==> config.mk <==
export PLATFORM = ihp-sg13g2
export DESIGN_NAME = imem_fetch_ctrl
export DESIGN_NICKNAME = d
export VERILOG_FILES = /design/src/rtl/imem_pkg.sv /design/src/rtl/imem_fetch_ctrl_fetch_queue2.sv /design/src/rtl/imem_fetch_ctrl.sv
export SDC_FILE = /design/constraint.sdc
export NUM_CORES = 1
export LEC_CHECK = 0
export BUFFER_PORTS_ARGS = -buffer_cell sg13g2_buf_2
export CORE_MARGIN = 24
export CORE_UTILIZATION = 45
export CTS_CLUSTER_SIZE = 8
export DETAILED_ROUTE_END_ITERATION = 12
export GPL_ROUTABILITY_DRIVEN = 0
export HOLD_SLACK_MARGIN = 0.06
export PLACE_DENSITY = 0.75
export SETUP_SLACK_MARGIN = 0.05
export SLEW_MARGIN = 20
export SYNTH_ARGS = -nofsm -noshare
export SYNTH_HDL_FRONTEND = slang
export SYNTH_SLANG_ARGS = --single-unit
==> constraint.sdc <==
create_clock -name clk -period 1.48 [get_ports clk]
set_input_delay 0.296 -clock clk [delete_from_list [all_inputs] [get_ports clk]]
set_output_delay 0.296 -clock clk [all_outputs]
set_load 0.05 [all_outputs]
==> src/rtl/imem_pkg.sv <==
// Shared types and defaults for the instruction-fetch slice: fetch FSM states,
// queue entry layout and the PC wrap helper.
package imem_pkg;

  localparam int ADDR_W = 8;
  localparam int unsigned MEM_DEPTH_DEF = 64;
  localparam logic [ADDR_W-1:0] RESET_PC_DEF = 8'h00;
  localparam logic [7:0] HALT_OPCODE_DEF = 8'hFF;

  typedef enum logic [1:0] {
    ST_IDLE   = 2'd0,
    ST_RUN    = 2'd1,
    ST_HALTED = 2'd2
  } fetch_state_e;

  typedef struct packed {
    logic [ADDR_W-1:0] pc;
    logic [7:0]        data;
  } fetch_entry_t;

  // Only the implemented memory words are addressable, so every PC update wraps.
  function automatic logic [ADDR_W-1:0] pc_mod(input logic [ADDR_W-1:0] a,
                                               input int unsigned depth);
    int unsigned r;
    r = 32'(a) % depth;
    return ADDR_W'(r);
  endfunction

endpackage

==> src/rtl/imem_fetch_ctrl_fetch_queue2.sv <==
// fetch_queue2: two-entry {pc, byte} FIFO between the memory return path and
// decode. Flush wins over push/pop; storage resets to zero so the head never reads X.
module fetch_queue2
  import imem_pkg::*;
(
  input  logic         clk,
  input  logic         rst_n,
  input  logic         push_i,
  input  fetch_entry_t push_entry_i,
  input  logic         pop_i,
  input  logic         flush_i,
  output fetch_entry_t head_o,
  output logic [1:0]   count_o
);

  fetch_entry_t mem_q [2];
  logic         rd_ptr_q;
  logic         wr_ptr_q;
  logic [1:0]   count_q;

  always_ff @(posedge clk or negedge rst_n) begin
    if (!rst_n) begin
      mem_q[0] <= '0;
      mem_q[1] <= '0;
      rd_ptr_q <= 1'b0;
      wr_ptr_q <= 1'b0;
      count_q  <= 2'd0;
    end else if (flush_i) begin
      rd_ptr_q <= 1'b0;
      wr_ptr_q <= 1'b0;
      count_q  <= 2'd0;
    end else begin
      if (push_i) begin
        mem_q[wr_ptr_q] <= push_entry_i;
        wr_ptr_q        <= ~wr_ptr_q;
      end
      if (pop_i) begin
        rd_ptr_q <= ~rd_ptr_q;
      end
      case ({push_i, pop_i})
        2'b10:   count_q <= count_q + 2'd1;
        2'b01:   count_q <= count_q - 2'd1;
        default: count_q <= count_q;
      endcase
    end
  end

  assign head_o  = mem_q[rd_ptr_q];
  assign count_o = count_q;

endmodule

==> src/rtl/imem_fetch_ctrl.sv <==
// imem_fetch_ctrl: PC, in-flight read tracking and IDLE/RUN/HALTED FSM in front of
// a 1-cycle synchronous instruction memory. FETCH_PERF_EN adds fetch/stall counters.
//
// Handshake: an instruction transfers on a rising edge where instr_valid and
// instr_ready are both high; instr/instr_pc are stable while instr_valid is high
// and instr_ready is low.
module imem_fetch_ctrl
  import imem_pkg::*;
#(
  parameter int unsigned       MEM_DEPTH   = MEM_DEPTH_DEF,
  parameter logic [ADDR_W-1:0] RESET_PC    = RESET_PC_DEF,
  parameter logic [7:0]        HALT_OPCODE = HALT_OPCODE_DEF
) (
  input  logic              clk,
  input  logic              rst_n,
  input  logic              start,
  input  logic              redirect_valid,
  input  logic [ADDR_W-1:0] redirect_pc,
  output logic [ADDR_W-1:0] imem_addr,
  input  logic [7:0]        imem_data,
  output logic [7:0]        instr,
  output logic [ADDR_W-1:0] instr_pc,
  output logic              instr_valid,
  input  logic              instr_ready,
  output logic              busy,
  output logic              halted,
  output fetch_state_e      dbg_state_o
`ifdef FETCH_PERF_EN
  ,
  output logic [15:0]       perf_fetched,
  output logic [15:0]       perf_stall
`endif
);

  fetch_state_e      state_q, state_d;
  logic [ADDR_W-1:0] pc_q;
  logic [ADDR_W-1:0] pend_pc_q;
  logic              pending_q;
  logic              busy_q, halted_q;

  logic              pop, push, halt_push, issue;
  logic [1:0]        q_count;
  fetch_entry_t      q_head;
  fetch_entry_t      q_in;

  always_comb begin
    pop       = (q_count != 2'd0) && instr_ready;
    push      = pending_q && !redirect_valid;
    halt_push = push && (imem_data == HALT_OPCODE);
    // Queue slots already spoken for (stored + in flight) must stay <= 2; a pop this
    // edge frees one. Nothing issues on the edge the halt byte lands.
    issue     = (state_q == ST_RUN) && !redirect_valid && !halt_push &&
                ((({1'b0, q_count} + {2'b00, pending_q}) < 3'd2) || pop);
    q_in.pc   = pend_pc_q;
    q_in.data = imem_data;
  end

  always_comb begin
    state_d = state_q;
    if (redirect_valid) begin
      state_d = ST_RUN;
    end else begin
      case (state_q)
        ST_IDLE:   if (start)     state_d = ST_RUN;
        ST_RUN:    if (halt_push) state_d = ST_HALTED;
        ST_HALTED: if (start)     state_d = ST_RUN;
        default:   state_d = ST_IDLE;
      endcase
    end
  end

  always_ff @(posedge clk or negedge rst_n) begin
    if (!rst_n) begin
      state_q   <= ST_IDLE;
      pc_q      <= RESET_PC;
      pend_pc_q <= '0;
      pending_q <= 1'b0;
      busy_q    <= 1'b0;
      halted_q  <= 1'b0;
    end else begin
      state_q  <= state_d;
      busy_q   <= (state_d == ST_RUN);
      halted_q <= (state_d == ST_HALTED);
      if (redirect_valid) begin
        pc_q      <= pc_mod(redirect_pc, MEM_DEPTH);
        pending_q <= 1'b0;
      end else begin
        pending_q <= issue;
        if (issue) begin
          pend_pc_q <= pc_q;
          pc_q      <= pc_mod(pc_q + ADDR_W'(1), MEM_DEPTH);
        end
      end
    end
  end

  fetch_queue2 u_queue (
    .clk          (clk),
    .rst_n        (rst_n),
    .push_i       (push),
    .push_entry_i (q_in),
    .pop_i        (pop),
    .flush_i      (redirect_valid),
    .head_o       (q_head),
    .count_o      (q_count)
  );

  assign imem_addr   = pc_q;
  assign instr       = q_head.data;
  assign instr_pc    = q_head.pc;
  assign instr_valid = (q_count != 2'd0);
  assign busy        = busy_q;
  assign halted      = halted_q;
  assign dbg_state_o = state_q;

`ifdef FETCH_PERF_EN
  logic [15:0] fetched_q, stall_q;

  always_ff @(posedge clk or negedge rst_n) begin
    if (!rst_n) begin
      fetched_q <= '0;
      stall_q   <= '0;
    end else if (redirect_valid) begin
      fetched_q <= '0;
      stall_q   <= '0;
    end else begin
      if (push && (fetched_q != 16'hFFFF)) fetched_q <= fetched_q + 16'd1;
      if (instr_valid && !instr_ready && (stall_q != 16'hFFFF)) stall_q <= stall_q + 16'd1;
    end
  end

  assign perf_fetched = fetched_q;
  assign perf_stall   = stall_q;
`endif

endmodule

==> results.json, run 1 <==
{
  "max_freq_mhz": 747,
  "cp_max_fo": 7,
  "peakVddDrop_v": 0.00394,
  "nFillCells": 464,
  "reg2reg_to": "pend_pc_q[5]$_DFFE_PN0P_",
  "die_w_um": 141,
  "nets": 252,
  "cp-end-kind": "output port",
  "worstHoldStart": "redirect_pc[4]",
  "metal2_length_mm": 3.36,
  "post-route-drc-count": 0,
  "crit_required_ns": 1.18,
  "critical_path_depth": 3,
  "wl_per_cell_um": 29.2,
  "root_buffer": "buf_4",
  "grt_pass1_vias": 1536,
  "drtAntennaViolNets": 0,
  "grt_max_degree": 9,
  "drive_gt1_share_pct": 26.1,
  "synth_top_area_share_pct": 58.6,
  "synthToLayoutAreaGrowth_pct": 14.4,
  "cp_num_buf_inv": 2,
  "wirelength_mm": 6.71,
  "core_area_um2": 8450,
  "hold_violations": 0,
  "io_pins": 50,
  "maxSlewViolCount": 0,
  "vias": 1360,
  "clock_sinks": 47,
  "dp_worst_setup_slack_ns": 0.0615,
  "syn_area_um2": 3930,
  "hold-path-cell-count": 3,
  "path_clk_slew_ns": 0.04,
  "htree_levels": 3,
  "r2r_start": "pending_q$_DFF_PN0_",
  "setup_slack_ns": 0.142,
  "grt-ovfl-total": 0,
  "clk_path_buf_depth": 2,
  "cts-buffers-inserted": 9,
  "period_needed_ns": 1.34,
  "ys_warn_count": 1,
  "min_path_type": "in2reg",
  "slowest_delay_ns": 0.30,
  "initial_core_util_pct": 46.5,
  "die_h_um": 141,
  "cp_common_cell": "buf_2",
  "whs_endpoint": "imem_addr[4]$_DFFE_PN0P_",
  "syn_inst": 169,
  "finClkSkew_ns": 0.00505,
  "finalPower_uw": 3610,
  "wl_metal4_um": 13,
  "final-setup-viol-count": 0,
  "diodes": 0,
  "drt_iter0_drc": 61,
  "synth_common_cells": "mux2_1 (51), dfrbpq_1 (47), buf_1 (10)",
  "leakagePower_uw": 0.272,
  "firstDrtPassIters": 4,
  "crit_path_start_kind": "flop",
  "rsz0062_at_grt": "false",
  "grt_usage_pct": 4.87,
  "dp_hpwl_mm": 5.45,
  "synth-seq-area-share_pct": 58.6,
  "clock_latency_ns": 0.23,
  "grt_pass1_wl_mm": 10.4,
  "reg2regPathDepth": 5,
  "min_period_over_period_pct": 90.4,
  "worst_slew_pin_slew_ns": 0.381,
  "synth_most_common_cell": "mux2_1",
  "rows": 24,
  "worstPathArrival_ns": 1.04,
  "critical_path_class": "reg2out",
  "crit_slowest_cell": "dfrbpq_1",
  "synth.avg_cell_area_um2": 23.3,
  "cap_violations": 0,
  "cts_tree": "built",
  "cp_top_family": "buffers and inverters",
  "numPortBuffers": 43,
  "fanout_violations": 0,
  "antenna_found_initial": 0,
  "reg2reg_setup_slack_ns": 0.15,
  "ys.flop_type": "dfrbpq_1",
  "synth_area_leaders": "dfrbpq_1 (59%), mux2_1 (24%), buf_1 (1.8%), xnor2_1 (1.8%), o21ai_1 (1.2%)",
  "maxSlewHeadroom_pct": 84.8,
  "setup_tns_ns": 0,
  "wl_metal3_mm": 3.34,
  "yosys.area.top_type": "dfrbpq_1",
  "viasPerCell": 5.91,
  "crit_chain": "buf_2 -> mux2_1 -> buf_2",
  "status": "complete, no violations",
  "synth_cell_types": 28,
  "n_tap_cell": 0,
  "synth_seq_cells": 47,
  "die_area_um2": 20000,
  "power.density_nw_per_um2": 803
}
[flip-flops by register name, indices dropped and copies added (netlist names)]
| signal | flops |
|---|---|
| imem_addr | 6 |
| u_queue.count_o | 2 |
| pend_pc_q | 6 |
| u_queue.mem_q | 28 |
| busy | 1 |
| u_queue.wr_ptr_q | 1 |
| halted | 1 |
| pending_q | 1 |
| u_queue.rd_ptr_q | 1 |
[worst reg2reg max path: stages, from the launching register on]
cell and delay, ns:
dfrbpq_1 0.24, a21oi_1 0.13, nor2_1 0.12, nor3_2 0.11, nor2b_1 0.37, mux2_1 0.24
[kinds of logic after synthesis]
logic type	share of synthesized area, %
AO/OA/AOI/OAI	2.40
flip-flops	58.6
multiplexers	23.5
AND/OR/NAND/NOR	8.68
other	0.185
buffers and inverters	3.69
XOR/XNOR	2.95
[cell usage in the layout (no fill, tap or decap), drive strengths merged]
| cell type | Yosys | final |
|---|---|---|
| buf | 14 | 71 |
| mux2 | 51 | 51 |
| dfrbpq | 47 | 47 |
| nor2 | 6 | 6 |
| o21ai | 5 | 5 |
| xnor2 | 5 | 5 |
| nand2 | 5 | 5 |
| nor2b | 5 | 5 |
| nand2b | 4 | 4 |
| inv | 3 | 4 |
| tielo | 1 | 4 |
| nor3 | 4 | 4 |
| a21oi | 3 | 3 |
| nor4 | 3 | 3 |
| xor2 | 3 | 3 |
| nand4 | 2 | 2 |
| a22oi | 2 | 2 |
| nand3b | 2 | 2 |
| or2 | 1 | 1 |
| nand3 | 1 | 1 |
| and2 | 1 | 1 |
| and4 | 1 | 1 |
[routing by layer]
layer   share of wire [%]  vias to the layer above  global-route usage, %
Metal1                  -                      744                      -
Metal2                 50                      610                   11.3
Metal3                 50                        6                   8.46
Metal4               0.19                        0                      0
Metal5                  0                        -                      0
[metrics by stage]
| step | area, µm² | instances | util, % | hold slack (ns) |
|---|---|---|---|---|
| final | 4500 | 230 | 53.2 | 0.231 |
| after global routing | 4500 | 230 | 53.2 | 0.225 |
| after CTS | 4490 | 230 | 53.2 | 0.225 |
| after detailed placement | 4360 | 220 | 51.6 | 0.311 |
| after global placement | 4360 | 220 | 51.6 | 0.308 |
| after floorplan | 3950 | 172 | - | 0.299 |
[layout make-up]
cell class	count	area (µm²)	share of cell area [%]
repair buffers	62	535	11.9
inverters	3	16.3	0.363
clock inverters	1	5.44	0.121
clock buffers	9	131	2.91
tie cells	4	29.0	0.646
flip-flops and latches	47	2300	51.2
multi-input cells	104	1480	32.8
[repair_timing]
item / in CTS / in global routing
setup buffers: 0 / 0
resized for setup: 0 / 1
hold buffers: 0 / 0
setup endpoints to repair: 0 / 4
[power breakdown]
group | switching, µW | internal (µW)
sequential | 132 | 2160
combinational | 463 | 371
clock | 259 | 225
[worst max-delay path by stage]
| stage | slack (ns) | start | end |
|---|---|---|---|
| floorplan | 0.26 | busy$_DFF_PN0_ | imem_addr[4]$_DFFE_PN0P_ |
| global placement | 0.10 | redirect_valid | pend_pc_q[4]$_DFFE_PN0P_ |
| detailed placement | 0.06 | redirect_valid | pend_pc_q[5]$_DFFE_PN0P_ |
| CTS | 0.1 | u_queue.rd_ptr_q$_DFFE_PN0P_ | instr_pc[0] |
| global route | 0.07 | u_queue.rd_ptr_q$_DFFE_PN0P_ | instr[7] |
| finish | 0.14 | u_queue.rd_ptr_q$_DFFE_PN0P_ | instr[7] |
Note: power is estimated with default switching activity, not from simulation.
==> inputs of run 2 (changes only) <==
--- a/config.mk
+++ b/config.mk
@@ -12,6 +12,7 @@
 export DETAILED_ROUTE_END_ITERATION = 12
 export GPL_ROUTABILITY_DRIVEN = 0
 export HOLD_SLACK_MARGIN = 0.06
+export MAX_ROUTING_LAYER = Metal4
 export PLACE_DENSITY = 0.75
 export SETUP_SLACK_MARGIN = 0.05
 export SLEW_MARGIN = 20
==> results.json, run 2 (synthesized netlist as in run 1, its figures left out) <==
{
  "final_common_cell": "mux2_1",
  "status": "complete, no violations",
  "slowest_delay_ns": 0.30,
  "max_freq_mhz": 745,
  "final_cells": 230,
  "hold-path-cell-count": 3,
  "rsz0062_at_grt": "false",
  "fin_util_pct": 53.2,
  "cp_common_cell": "buf_2",
  "finClkSkew_ns": 0.00385,
  "largest_register_ffs": 28,
  "root_buffer": "buf_4",
  "critical_path_class": "reg2out",
  "htree_levels": 3,
  "clock_sinks": 47,
  "viasPerCell": 5.88,
  "hold_violations": 0,
  "drive_gt1_share_pct": 26.1,
  "vias": 1353,
  "n_tap_cell": 0,
  "grt_usage_pct": 6.81,
  "die_area_um2": 20000,
  "placed_cells": 220,
  "worstHoldStart": "redirect_pc[4]",
  "min_path_type": "in2reg",
  "grt_max_degree": 9,
  "drt_iter0_drc": 69,
  "initial_core_util_pct": 46.5,
  "core_area_um2": 8450,
  "final-setup-viol-count": 0,
  "peakVddDrop_v": 0.00395,
  "firstDrtPassIters": 3,
  "crit_slowest_cell": "dfrbpq_1",
  "cts_setup_buffers": 0,
  "maxSlewViolCount": 0,
  "finalPower_uw": 3610,
  "nets": 252,
  "power.density_nw_per_um2": 803,
  "crit_chain": "buf_2 -> mux2_1 -> buf_2",
  "reg2reg_to": "pend_pc_q[5]$_DFFE_PN0P_",
  "cp_max_fo": 7,
  "path_clk_slew_ns": 0.04,
  "die_h_um": 141,
  "min_period_over_period_pct": 90.7,
  "reg2reg_setup_slack_ns": 0.15,
  "period_needed_ns": 1.34,
  "clk_path_buf_depth": 2,
  "drtAntennaViolNets": 0,
  "cts_tree": "built",
  "postCtsHoldBufs": 0,
  "grt_pass1_vias": 1541,
  "cp_num_buf_inv": 2,
  "cap_violations": 0,
  "antenna_found_initial": 0,
  "critical_path_depth": 3,
  "post-route-drc-count": 0,
  "worst_slew_pin_slew_ns": 0.384,
  "leakagePower_uw": 0.272,
  "cp_top_family": "buffers and inverters",
  "die_w_um": 141,
  "worstPathArrival_ns": 1.05,
  "crit_path_start_kind": "flop",
  "clock_latency_ns": 0.23,
  "wirelength_mm": 6.75,
  "final_cell_mix": "mux2_1 (51), dfrbpq_1 (47), buf_2 (47)",
  "crit_required_ns": 1.18,
  "dp_hpwl_mm": 5.45,
  "synthToLayoutAreaGrowth_pct": 14.4,
  "maxSlewHeadroom_pct": 84.7,
  "regMostFlops": "u_queue.mem_q",
  "cp-end-kind": "output port",
  "cts_resized": 0,
  "cts-buffers-inserted": 9,
  "grt-ovfl-total": 0,
  "reg2regPathDepth": 5,
  "hold_ws_ns": 0.229,
  "io_pins": 50,
  "fanout_violations": 0,
  "wl_per_cell_um": 29.4,
  "rows": 24,
  "setup_tns_ns": 0,
  "numPortBuffers": 43,
  "whs_endpoint": "imem_addr[4]$_DFFE_PN0P_",
  "r2r_start": "pending_q$_DFF_PN0_",
  "diodes": 0,
  "grt_pass1_wl_mm": 10.5
}
## run 2: worst max-delay path by stage
stage                                            start                       end
after floorplan                         busy$_DFF_PN0_  imem_addr[4]$_DFFE_PN0P_
after global placement                  redirect_valid  pend_pc_q[4]$_DFFE_PN0P_
after detailed placement                redirect_valid  pend_pc_q[5]$_DFFE_PN0P_
after CTS                 u_queue.rd_ptr_q$_DFFE_PN0P_               instr_pc[0]
after global routing      u_queue.rd_ptr_q$_DFFE_PN0P_                  instr[7]
final                     u_queue.rd_ptr_q$_DFFE_PN0P_                  instr[7]
## run 2: power breakdown
part           switching [µW]  internal (µW)
combinational             460            370
sequential                133           2160
clock                     260            225
total                     852           2760
## run 2: through the flow
step | instance area [µm²] | setup slack (ns)
2_1_floorplan | 3950 | 0.260
3_3_place_gp | 4360 | 0.102
3_5_place_dp | 4360 | 0.0615
4_1_cts | 4490 | 0.0976
5_1_grt | 4500 | 0.0559
6_report | 4500 | 0.137
## run 2: final cells by class
cell class              instances  area [µm²]
clock buffers                   9         131
clock inverters                 1        5.44
fillers                       464        3950
inverters                       3        16.3
multi-input cells             104        1480
flip-flops and latches         47        2300
tie cells                       4        29.0
repair buffers                 62         535
## run 2: per-layer routing
layer	up-vias	track usage [%]	wire [µm]
Metal1	741	-	-
Metal2	603	11.5	3390
Metal3	9	8.45	3350
Metal4	0	0	14
Metal5	-	-	0
## run 2: worst min-delay path: cells and delay by family
| kind | cells | cell delay [ns] |
|---|---|---|
| AO/OA/AOI/OAI | 1 | 0.04 |
| buffers and inverters | 1 | 0.06 |
| AND/OR/NAND/NOR | 1 | 0.03 |
